`src/rtl/divisor_restauracion.sv`:
```
// divisor_restauracion: sequential unsigned restoring divider.
// Uses the same A/Q/M register organisation as the shift-add multiplier.
// Each quotient bit takes three cycles: shift, trial subtract, then check/restore.
// A division by zero is flagged and completes one cycle after start.
//
// Ports
//   clk        clock; all state updates happen on the rising edge
//   reset      synchronous, active-high reset
//   inicio     start request; sampled only in IDLE or FIN
//   dividendo  dividend, captured into Q on start
//   divisor    divisor, captured into M on start
//   cociente   quotient (register Q)
//   resto      remainder (A[N-1:0])
//   Fin        high while the result is valid
//   div_cero   high together with Fin when the captured divisor was zero
module divisor_restauracion #(
    parameter int unsigned N = 4
) (
    input  logic         clk,
    input  logic         reset,
    input  logic         inicio,
    input  logic [N-1:0] dividendo,
    input  logic [N-1:0] divisor,
    output logic [N-1:0] cociente,
    output logic [N-1:0] resto,
    output logic         Fin,
    output logic         div_cero
);

    localparam int unsigned CW = $clog2(N + 1);

    typedef enum logic [2:0] {
        StIdle,
        StDesplaza,
        StResta,
        StComprueba,
        StFin
    } state_e;

    state_e          state_q, state_d;
    logic [N:0]      a_q, a_d;      // A[N] is the sign of the partial remainder
    logic [N-1:0]    q_q, q_d;
    logic [N-1:0]    m_q, m_d;
    logic [CW-1:0]   cont_q, cont_d;
    logic            fin_q, fin_d;
    logic            dz_q, dz_d;

    always_ff @(posedge clk) begin
        if (reset) begin
            state_q <= StIdle;
            a_q     <= '0;
            q_q     <= '0;
            m_q     <= '0;
            cont_q  <= '0;
            fin_q   <= 1'b0;
            dz_q    <= 1'b0;
        end else begin
            state_q <= state_d;
            a_q     <= a_d;
            q_q     <= q_d;
            m_q     <= m_d;
            cont_q  <= cont_d;
            fin_q   <= fin_d;
            dz_q    <= dz_d;
        end
    end

    always_comb begin
        state_d = state_q;
        a_d     = a_q;
        q_d     = q_q;
        m_d     = m_q;
        cont_d  = cont_q;
        fin_d   = fin_q;
        dz_d    = dz_q;

        case (state_q)
            StIdle, StFin: begin
                if (inicio) begin
                    m_d    = divisor;
                    cont_d = CW'(N);
                    if (divisor == '0) begin
                        // No iterations: report all-ones quotient and the
                        // dividend as remainder straight away.
                        a_d     = {1'b0, dividendo};
                        q_d     = '1;
                        fin_d   = 1'b1;
                        dz_d    = 1'b1;
                        state_d = StFin;
                    end else begin
                        a_d     = '0;
                        q_d     = dividendo;
                        fin_d   = 1'b0;
                        dz_d    = 1'b0;
                        state_d = StDesplaza;
                    end
                end
            end
            StDesplaza: begin
                {a_d, q_d} = {a_q[N-1:0], q_q, 1'b0};
                state_d    = StResta;
            end
            StResta: begin
                a_d     = a_q - {1'b0, m_q};
                state_d = StComprueba;
            end
            StComprueba: begin
                if (a_q[N]) begin
                    // Trial subtraction went negative: undo it, quotient bit 0.
                    a_d    = a_q + {1'b0, m_q};
                    q_d[0] = 1'b0;
                end else begin
                    q_d[0] = 1'b1;
                end
                cont_d = cont_q - CW'(1);
                if (cont_q == CW'(1)) begin
                    fin_d   = 1'b1;
                    state_d = StFin;
                end else begin
                    state_d = StDesplaza;
                end
            end
            default: state_d = StIdle;
        endcase
    end

    assign cociente = q_q;
    assign resto    = a_q[N-1:0];
    assign Fin      = fin_q;
    assign div_cero = dz_q;

endmodule
```
`config.mk`:
```
export PLATFORM = asap7
export DESIGN_NAME = divisor_restauracion
export DESIGN_NICKNAME = d
export VERILOG_FILES = /design/src/rtl/divisor_restauracion.sv
export SDC_FILE = /design/constraint.sdc
export NUM_CORES = 1
export LEC_CHECK = 0
export BUFFER_PORTS_ARGS = -buffer_cell BUFx2_ASAP7_75t_R
export CAP_MARGIN = 20
export CORE_MARGIN = 1
export CORE_UTILIZATION = 54
export CORNER = TC
export CTS_BUF_LIST = BUFx8_ASAP7_75t_R
export CTS_CLUSTER_SIZE = 30
export DETAILED_ROUTE_END_ITERATION = 8
export GPL_TIMING_DRIVEN = 0
export PLACE_DENSITY = 0.77
export SLEW_MARGIN = 40
export SYNTH_ARGS = -nofsm -noshare
export SYNTH_HDL_FRONTEND = slang
export SYNTH_SLANG_ARGS = --single-unit
```
`constraint.sdc`:
```
# times in ps, capacitances in fF
create_clock -name clk -period 290 [get_ports clk]
set_clock_uncertainty 15 [all_clocks]
set_input_delay 14.5 -clock clk [delete_from_list [all_inputs] [get_ports clk]]
set_output_delay 14.5 -clock clk [all_outputs]
set_load 5 [all_outputs]
```
# Yosys cells after proc, flatten, opt, wreduce, memory -nomap -nowiden
# Cells that the tools add are included.
# classes
n_reduce_logical	14
eq_ne	8
n_mux	19
add_sub_neg	3
# ops
cell	n
$pmux W5 S4	1
$mux W3	4
$mux W4	3
$pmux W3 S2	2
$pmux W3 S4	1
$mux W5	2
$reduce_and A2 Y1	5
$eq A3 B1 Y1 const B	2
$eq A3 B2 Y1 const B	2
$ne A2 B2 Y1 const B	3
$reduce_and A3 Y1	2
$add A5 B4 Y5	1
$sub A5 B4 Y5	1
$logic_not A4 Y1	1
$mux W1	4
$reduce_bool A2 Y1	2
$reduce_bool A4 Y1	1
$eq A3 B3 Y1 const B	1
$logic_not A3 Y1	1
$pmux W1 S3	1
$reduce_bool A3 Y1	1
$sub A3 B1 Y3 const B	1
$pmux W1 S2	1
$reduce_or A2 Y1	1
# word_totals
word_cells	53
input_bits	11
output_inout_bits	10
register_bits	21

# Longest topological paths before layout
# Gate-level depths: netlist (run 1).
# depth
ltp_word	4
depth_mapped	9
ltp_nobuf	9

# Worst setup path after synthesis (run 1)
# Ideal clock, no wire load.
# synth_path
path_kind	reg-to-reg
from	register m_q[1]
to	register a_q[2]
arrival_time_ps	289.3
period_less_slack_ps	311.1
slack_ps	-21.1
n_path_buf	0
stages_incl_launch_ff	9
required_ps	268.2
setup_time_ps	6.8
path_cell_list	DFFHQNx1 > INVx1 > FAx1 > INVx1 > FAx1 > AND3x1 > OA21x2 > AO221x1 > OA211x2
# synth_between
elab_chain_cells	3
word_cells_on_any_way	4
cone_classes	add/sub: 2; mux: 2
# synth_rtl
element	line_no	text
from (decl)	43	logic [N-1:0] m_q, m_d;
from (signal assigned)	61	m_q <= m_d;
$add A5 B4 Y5	110	a_d = a_q + {1'b0, m_q};
$mux W5	108	if (a_q[N]) begin
$pmux W5 S4 *	77	case (state_q)
to (signal assigned)	51	a_q <= '0;
to (signal assigned)	59	a_q <= a_d;
to (decl)	41	logic [N:0] a_q, a_d;
# Mark *: on every way between the ends. The rest lies on a longest branch, timed or not. The select of a mux whose other input is x is not followed.
# A chain may end at the register's enable or synchronous reset.

# Worst setup path after layout (run 1)
# layout_path
from	register m_q[0]
to	register a_q[2]
# The elaborated chain is that of the path after synthesis.

==> impl_metrics.tcl, run 1 <==
set metrics [dict create \
    status "complete, but fails checks" \
    violations "negative setup slack" \
    power_density_nw_per_um2 11850 \
    die_h_um 8.265 \
    ys_types 34 \
    synthCells 173 \
    hold_path_class "input port to flop" \
    boundaryPins 21 \
    wl_m3_um 206 \
    clockRootBuffer "BUFx8" \
    avgSynthCellArea_sq_um 0.1225 \
    drc_errors 0 \
    rows 22 \
    core_area_sq_um 36.89 \
    gp_congestion 0.5000 \
    dieArea_sq_um 68.31 \
    chipWidth_um 8.265 \
    drive_gt1_share_pct 49.28 \
    ys_seq_area_share_pct 28.89 \
    timing.final.ws_setup_ps -30.70 \
    final_util_pct 69.09 \
    cp_max_fo 3 \
    path_class "flop to flop" \
    drtIter0Drc 35 \
    insertion_delay_ps 46 \
    timing.hold.ws_ps 1.953 \
    grt_overflow_total 0 \
    slew_headroom_pct 74.56 \
    path_cells "INVx1 > AND2x2 > FAx1 > INVx1 > FAx1 > AND3x1 > OA21x2 > AO221x1 > OA211x2" \
    syn-cell-area_sq_um 21.20 \
    cp-start-kind "flop" \
    drtPass1Iterations 3 \
    slew_viol_final 0 \
    cp.required_ps 317 \
    slowest_stage "DFFHQNx1" \
    grt_use_total_pct 7.820 \
    slowest_delay_ps 60 \
    design_area_sq_um 25.49 \
    finalCritPeriodShare_pct 110.6 \
    grt_pass1_wl_um 682 \
    cts.reportedPaths.clkPinSlew_ps 17 \
    worst_pin_slew_ps 81.40 \
    clkSinkCount 21 \
    start_util_pct 57.47 \
    ys_ff_latch 21 \
    arrival_ps 348 \
    htreeDepth 1 \
    period_needed_ps 320.7 \
    cts_buffers 3 \
    routed_wl_um 414 \
    critPathLaunch "m_q[0]" \
    wl_m2_um 159 \
    antenna_cells 0 \
    ir_drop_mv 4.170 \
    fmax_ghz 3.118 \
    hp-start "divisor[1]" \
    hold_viol_final 0 \
    cts_tree "done" \
    num_vias 1660 \
    dp_hpwl_um 321 \
    syn_nets 187 \
    vias_per_cell 6.561 \
    dr_wl_m4_um 40 \
    final_nets 224 \
    wl_per_cell_um 1.636 \
    critPathCaptureType "flop" \
    cts_buffer_depth 2 \
    placed_area_sq_um 23.88 \
    r2r_start "m_q[0]" \
    p_leak_nw 21.99 \
    ant_nets 0 \
    grt_max_degree 14 \
    io_buffer_count 19 \
    top_layer "M5" \
    syn_to_final_growth_pct 20.22 \
    drv_cap 0 \
    grt_pass1_vias 1562 \
    synth_warnings 1 \
    setup_viol 2 \
    rsz0062_at_grt "true" \
]
critical path: cells and delay by family, from the launching register on:
family | cells | cell delay (ps)
and+or+nand+nor | 2 | 47
DFF | 1 | 60
adders and majority gates | 2 | 69
AOI/OAI and AO/OA | 3 | 85
buffers and inverters | 2 | 41
cells in the mapped netlist:
| cell type | number | area share (%) |
|---|---|---|
| INVx1 | 24 | 5.0 |
| DFFHQNx1 | 21 | 29 |
| OA211x2 | 14 | 7.7 |
| OA21x2 | 12 | 5.8 |
| AND3x1 | 9 | 3.7 |
| BUFx2 | 9 | 3.1 |
| NAND2x1 | 9 | 3.7 |
| OR2x2 | 8 | 3.3 |
| AO21x1 | 7 | 2.9 |
| AND2x2 | 6 | 2.5 |
| AO221x1 | 4 | 2.8 |
| AO32x1 | 4 | 2.2 |
| AOI211x1 | 4 | 3.3 |
| OR3x1 | 4 | 1.7 |
| OR4x1 | 4 | 1.9 |
| AOI21x1 | 3 | 1.7 |
| AOI22x1 | 3 | 2.1 |
| BUFx3 | 3 | 1.2 |
| FAx1 | 3 | 2.9 |
| NOR2x1 | 3 | 1.2 |
| XNOR2x2 | 3 | 2.3 |
| BUFx6f | 2 | 1.4 |
| INVx2 | 2 | 0.55 |
| OAI22x1 | 2 | 1.4 |
| AND3x4 | 1 | 0.96 |
| AND4x1 | 1 | 0.48 |
| AND4x2 | 1 | 0.55 |
| AOI221x1 | 1 | 0.96 |
| MAJx2 | 1 | 0.62 |
| NAND2x2 | 1 | 0.69 |
| NOR3x1 | 1 | 0.76 |
| OA22x2 | 1 | 0.69 |
| OAI21x1 | 1 | 0.55 |
| XOR2x2 | 1 | 0.76 |
power by group:
group	switching [W]	total [W]	internal, W
combinational	0.0000617	0.000122	0.0000604
clock	0.0000307	0.0000677	0.0000370
sequential	0.0000107	0.000112	0.000101
metal layers:
layer / up-vias / track usage (%)
M1: 670 / -
M2: 884 / 18.32
M3: 95 / 15.44
M4: 11 / 2.457
M5: 0 / 1.675
M6: 0 / 0
M7: - / 0
placed cells by master (no fill, tap or decap), types with 5 or more instances in the layout:
cell type,instances
INVx1,23
OA21x2,12
AO21x1,7
AND3x1,9
BUFx3,5
DFFHQNx1,20
AND2x2,6
NAND2x1,9
OA211x2,14
BUFx2,39
OR2x2,8
cell families (layout without fill, tap and decap cells):
| group | after synthesis | after routing | synth area share, % |
|---|---|---|---|
| AOI/OAI and AO/OA | 56 | 56 | 31.91 |
| and+or+nand+nor | 48 | 48 | 21.46 |
| DFF | 21 | 21 | 28.89 |
| buffers and inverters | 40 | 76 | 11.21 |
| adders and majority gates | 4 | 4 | 3.508 |
| xor gates and xnor gates | 4 | 4 | 3.026 |
per-stage QoR:
stage	TNS (ps)	setup slack, ps	instances	total power, W
global route	-61.04	-43.49	253	0.0003104
global placement	-30.50	-30.50	236	0.0002303
floorplan	-16.85	-16.85	173	0.0002138
detailed placement	-33.00	-33.00	236	0.0002320
finish	-42.55	-30.70	253	0.0003019
CTS	-45.37	-33.73	252	0.0003008
path summary, 6_finish.rpt:
path,to,slack (ps),depth (start not counted)
max,a_q[2],-31,9
min,m_q[1],2,3
min reg2reg,cociente[2],51,1
max reg2reg,a_q[2],-31,9
repair_timing:
action | 4_1_cts | 5_1_grt
endpoints found under the setup margin | 1 | 2
hold endpoints to repair | 11 | 0
setup buffers | 1 | 2
gates resized for setup | 0 | 1
pin swaps | 0 | 5
hold buffers | 11 | 0
registers in the layout (all words and copies together) (netlist names):
signal and cells:
Fin 1, a_q 5, cociente 4, cont_q 3
div_cero 1, m_q 4, state_q 3
area by class of cell:
class / instances / area [sq um]
Clock buffer: 3 / 0.5249
Fill cell: 206 / 11.40
Clock inverter: 1 / 0.08748
Tap cell: 44 / 1.283
Inverter: 26 / 1.181
Multi-Input combinational cell: 112 / 12.70
Sequential cell: 21 / 6.138
Timing Repair Buffer: 32 / 2.362
Buffer: 14 / 1.210
Power figures use the tool's default switching activity.
==> run 2, diff against run 1 <==
--- a/config.mk
+++ b/config.mk
@@ -14,6 +14,7 @@
 export CTS_CLUSTER_SIZE = 30
 export DETAILED_ROUTE_END_ITERATION = 8
 export GPL_TIMING_DRIVEN = 0
+export HOLD_SLACK_MARGIN = 3.0
 export PLACE_DENSITY = 0.77
 export SLEW_MARGIN = 40
 export SYNTH_ARGS = -nofsm -noshare
==> run 2 against run 1 <==
Clock power is essentially flat. Via count down 1.4%. Largest power group unchanged. Cell count is 0.40% higher. Sequential power hardly changed. The run still ends with negative setup slack unresolved. Critical endpoint unchanged. Combinational power barely moved. Highest routed layer unchanged.
==> impl_metrics.tcl, run 2 (same netlist as run 1, synthesis figures left out) <==
set metrics [dict create \
    path_class "flop to flop" \
    status "complete, but fails checks" \
    drtPass1Iterations 4 \
    drc_errors 0 \
    setup_viol 2 \
    htreeDepth 1 \
    finalCritPeriodShare_pct 110.8 \
    num_vias 1636 \
    timing.final.ws_setup_ps -31.28 \
    r2r-end "a_q[2]" \
    cp.required_ps 317 \
    cp-start-kind "flop" \
    placed_area_sq_um 23.88 \
    dp_hpwl_um 321 \
    worst_pin_slew_ps 81.09 \
    drive_gt1_share_pct 49.52 \
    arrival_ps 348 \
    largest_register "a_q" \
    slew_headroom_pct 74.66 \
    gp_congestion 0.5000 \
    final_common_cell "BUFx2" \
    fin_setup_tns_ps -43.80 \
    cp_max_fo 3 \
    clkSinkCount 21 \
    wl_m3_um 209 \
    power_frac_comb_pct 40.5 \
    dr_wl_m4_um 39 \
    cts.reportedPaths.clkPinSlew_ps 17 \
    routed_wl_um 417 \
    clkPwrFrac_pct 22.4 \
    cts_buffers 3 \
    rows 22 \
    critPathLaunch "m_q[0]" \
    r2r_cells 9 \
    fmax_ghz 3.113 \
    drtIter0Drc 40 \
    critPathCaptureType "flop" \
    drv_cap 0 \
    insertion_delay_ps 46 \
    io_buffer_count 19 \
    power_density_nw_per_um2 11820 \
    hold_path_class "input port to flop" \
    multi_input_area_sq_um 12.70 \
    vias_per_cell 6.441 \
    cts_tree "done" \
    chipWidth_um 8.265 \
    r2r_setup_slack_ps -31 \
    start_util_pct 57.47 \
    final_cell_mix "BUFx2, INVx1, DFFHQNx1, OA211x2, OA21x2" \
    antenna_cells 0 \
    hold_viol_final 0 \
    clockRootBuffer "BUFx8" \
    slew_viol_final 0 \
    boundaryPins 21 \
    grt_pass1_vias 1562 \
    p_seq_share_pct 37.1 \
    design_area_sq_um 25.56 \
    violations "negative setup slack" \
    ant_nets 0 \
    switching_share_pct 34.15 \
    wl_m2_um 161 \
    grt_overflow_total 0 \
    nFillCells 204 \
    rsz0062_at_grt "true" \
    grt_use_total_pct 7.820 \
    switching_power_w 0.0001032 \
    core_area_sq_um 36.89 \
    r2r_start "m_q[0]" \
    regArea_sq_um 6.138 \
    cts_buffer_depth 2 \
    wl_per_cell_um 1.642 \
    dieArea_sq_um 68.31 \
    internal_power_w 0.0001990 \
    final_nets 225 \
    p_leak_nw 22.06 \
    grt_max_degree 14 \
    crit_path_end "a_q[2]" \
    ir_drop_mv 4.172 \
    grt_pass1_wl_um 682 \
    period_needed_ps 321.3 \
    largest_reg_flops 5 \
    syn_to_final_growth_pct 20.57 \
    die_h_um 8.265 \
]
==> run 2: final cells by class <==
type	instances	area share (%)
Timing Repair Buffer	33	9.527
Sequential cell	21	24.02
Clock buffer	3	2.054
Multi-Input combinational cell	112	49.69
Clock inverter	1	0.3423
Buffer	14	4.735
Inverter	26	4.621
Tap cell	44	5.020
==> run 2: what timing repair did <==
action / 4_1_cts / 5_1_grt
gates resized for setup: 0 / 1
pin swaps: 0 / 5
hold endpoints to repair: 11 / 1
setup buffers: 1 / 2
endpoints found under the setup margin: 1 / 2
hold buffers: 11 / 1
==> run 2: metrics by stage <==
step           setup WS, ps  util [%]  instances  hold slack (ps)   power, W
6_report             -31.28     69.29        254            4.105  0.0003022
3_5_place_dp         -33.00     64.74        236            25.31  0.0002320
5_1_grt              -43.49     69.29        254            4.070  0.0003106
3_3_place_gp         -30.50     64.74        236            25.09  0.0002303
4_1_cts              -33.73     68.81        252            3.840  0.0003008
2_1_floorplan        -16.85         -        173            16.25  0.0002138
==> run 2: worst min path at each step <==
stage / start / end / cells after the start
6_report: divisor[0] / m_q[0] / 3
4_1_cts: divisor[1] / m_q[1] / 3
3_3_place_gp: reset / cociente[0] / 2
5_1_grt: divisor[0] / m_q[0] / 3
2_1_floorplan: inicio / state_q[2] / 2
3_5_place_dp: reset / cociente[0] / 2
==> run 2: critical path: stages, from the launching register on <==
cell and delay (ps):
DFFHQNx1 60, INVx1 17, AND2x2 26, FAx1 20, INVx1 24, FAx1 49
AND3x1 21, OA21x2 23, AO221x1 30, OA211x2 31
==> run 2: power by group through the flow <==
stage	registers, W	clock network, W	logic, W
2_1_floorplan	0.000114	0	0.000100
5_1_grt	0.000112	0.0000705	0.000128
6_report	0.000112	0.0000678	0.000122
3_3_place_gp	0.000115	0	0.000116
3_5_place_dp	0.000115	0	0.000117
4_1_cts	0.000112	0.0000673	0.000121
==> run 2: routing by layer <==
| layer | GRT usage, % | up-vias | share of wire, % |
|---|---|---|---|
| M1 | - | 672 | - |
| M2 | 18.32 | 870 | 39 |
| M3 | 15.44 | 85 | 50 |
| M4 | 2.457 | 9 | 9.4 |
| M5 | 1.675 | 0 | 1.4 |
| M6 | 0 | 0 | 0 |
| M7 | 0 | - | 0 |
==> run 3, diff against run 2 <==
--- a/config.mk
+++ b/config.mk
@@ -7,15 +7,17 @@
 export LEC_CHECK = 0
 export BUFFER_PORTS_ARGS = -buffer_cell BUFx2_ASAP7_75t_R
 export CAP_MARGIN = 20
+export CELL_PAD_IN_SITES_DETAIL_PLACEMENT = 1
+export CELL_PAD_IN_SITES_GLOBAL_PLACEMENT = 1
 export CORE_MARGIN = 1
-export CORE_UTILIZATION = 54
+export CORE_UTILIZATION = 42
 export CORNER = TC
 export CTS_BUF_LIST = BUFx8_ASAP7_75t_R
 export CTS_CLUSTER_SIZE = 30
 export DETAILED_ROUTE_END_ITERATION = 8
 export GPL_TIMING_DRIVEN = 0
 export HOLD_SLACK_MARGIN = 3.0
-export PLACE_DENSITY = 0.77
+export PLACE_DENSITY = 0.76
 export SLEW_MARGIN = 40
 export SYNTH_ARGS = -nofsm -noshare
 export SYNTH_HDL_FRONTEND = slang
==> run 3 against run 2 <==
The flow still finishes with violations (negative setup slack). Sequential power is essentially flat. Non-clock buffer count up 4. Clock power down 2%. Global-route usage is 0.54 points higher. Worst hold slack about the same. Register-to-register slack improved by 11 ps. Count of clock-buffer cells in the layout unchanged. Setup slack gained 11 ps. Sequential share of layout area is 0.45 points lower. Flip-flop and latch count unchanged. Highest routed layer unchanged.
==> impl_metrics.tcl, run 3 (same netlist as run 1, synthesis figures left out) <==
set metrics [dict create \
    htreeDepth 1 \
    hold_path_class "input port to flop" \
    critPathCaptureType "flop" \
    hold_viol_final 0 \
    syn_to_final_growth_pct 23.18 \
    ir_drop_mv 3.312 \
    core_area_sq_um 49.66 \
    p_total_w 0.0003070 \
    grt_pass1_vias 1761 \
    power_density_nw_per_um2 11750 \
    slew_viol_final 0 \
    cts_buffer_depth 2 \
    arrival_ps 337 \
    grt_use_total_pct 8.355 \
    final_common_cell "BUFx2" \
    dieArea_sq_um 82.88 \
    vias_per_cell 6.692 \
    num_vias 1780 \
    clockRootBuffer "BUFx8" \
    dp_slack_ps -35.57 \
    status "complete, but fails checks" \
    gp_congestion 0.5231 \
    cts.reportedPaths.clkPinSlew_ps 17 \
    drc_errors 0 \
    setup_viol 1 \
    cts_tree "done" \
    cts_buffers 3 \
    period_needed_ps 309.9 \
    grt_max_degree 12 \
    insertion_delay_ps 46 \
    drv_cap 0 \
    rows 26 \
    routed_wl_um 522 \
    largest_reg_flops 5 \
    drtPass1Iterations 2 \
    antenna_cells 0 \
    p_leak_nw 22.60 \
    cp_max_fo 2 \
    final_nets 229 \
    violations "negative setup slack" \
    fmax_ghz 3.226 \
    cp.required_ps 317 \
    finalCritPeriodShare_pct 106.9 \
    cp-start-kind "flop" \
    largest_register "a_q" \
    ant_nets 0 \
    drtIter0Drc 25 \
    final_cell_mix "BUFx2, INVx1, DFFHQNx1, OA211x2, OA21x2" \
    grt_pass1_wl_um 846 \
    dp_hpwl_um 378.6 \
    start_util_pct 42.69 \
    clkSinkCount 21 \
    grt_overflow_total 0 \
    chipWidth_um 9.104 \
    die_h_um 9.104 \
    path_class "flop to flop" \
    rsz0062_at_grt "true" \
    io_buffer_count 19 \
    timing.final.ws_setup_ps -19.95 \
    slew_headroom_pct 79.25 \
    worst_pin_slew_ps 66.39 \
    drive_gt1_share_pct 50.47 \
    wl_per_cell_um 1.962 \
    nFillCells 369 \
    boundaryPins 21 \
]
-- run 3: changes by cell type in the layout (fill, tap and decap cells not counted), sizes merged --
cell and delta:
BUF +4
-- run 3: power breakdown --
group	total (W)	switching (W)	internal, W
logic	0.000129	0.0000658	0.0000633
registers	0.000111	0.00000973	0.000102
clock network	0.0000666	0.0000305	0.0000360
-- run 3: worst paths after layout --
check	to	slack, ps	cells past startpoint	startpoint
setup / recovery	a_q[2]	-20	9	m_q[0]
hold / removal	m_q[2]	4	3	divisor[2]
setup reg to reg	a_q[2]	-20	9	m_q[0]
hold reg to reg	cociente[2]	54	1	cociente[1]
-- run 3: layout make-up --
class                           instances  area (sq um)  share of cell area (%)
Multi-Input combinational cell        112         12.70                   48.63
Clock inverter                          1       0.04374                  0.1675
Buffer                                 14         1.210                   4.634
Timing Repair Buffer                   37         2.785                   10.66
Sequential cell                        21         6.153                   23.56
Tap cell                               52         1.516                   5.807
Inverter                               26         1.181                   4.523
Clock buffer                            3        0.5249                   2.010
-- run 3: timing repair --
item,CTS,global route
hold buffers,12,0
endpoints found under the setup margin,2,2
pin swaps,5,2
resized for setup,2,0
hold endpoints to repair,11,0
setup buffers,6,0
-- run 3: per-layer routing --
metal / part of all wire (%) / routed length (um) / vias up / track usage, %
M7: 0 / 0 / - / 0
M3: 51 / 265 / 94 / 17.22
M2: 39 / 203 / 992 / 18.97
M5: 1.9 / 10 / 0 / 1.665
M1: - / - / 680 / -
M6: 0 / 0 / 0 / 0
M4: 8.2 / 43 / 14 / 2.415
-- run 3: metrics by stage --
step | setup TNS [ps] | std cells | area [sq um] | util (%) | hold slack [ps]
finish | -19.95 | 266 | 26.11 | 52.58 | 4.104
detailed placement | -35.57 | 244 | 24.12 | 48.56 | 28.53
global route | -35.63 | 266 | 26.11 | 52.58 | 4.441
CTS | -23.29 | 266 | 26.11 | 52.58 | 4.106
global placement | -34.10 | 244 | 24.12 | 48.56 | 28.08
floorplan | -16.85 | 173 | 21.21 | - | 16.25
-- run 3: worst max-delay path, stage by stage, from the launching register on --
cell and delay [ps]:
DFFHQNx1 56, INVx1 13, AND2x2 25, FAx1 22
INVx1 23, FAx1 47, AND3x1 21, OA21x2 23
AO221x1 30, OA211x2 31
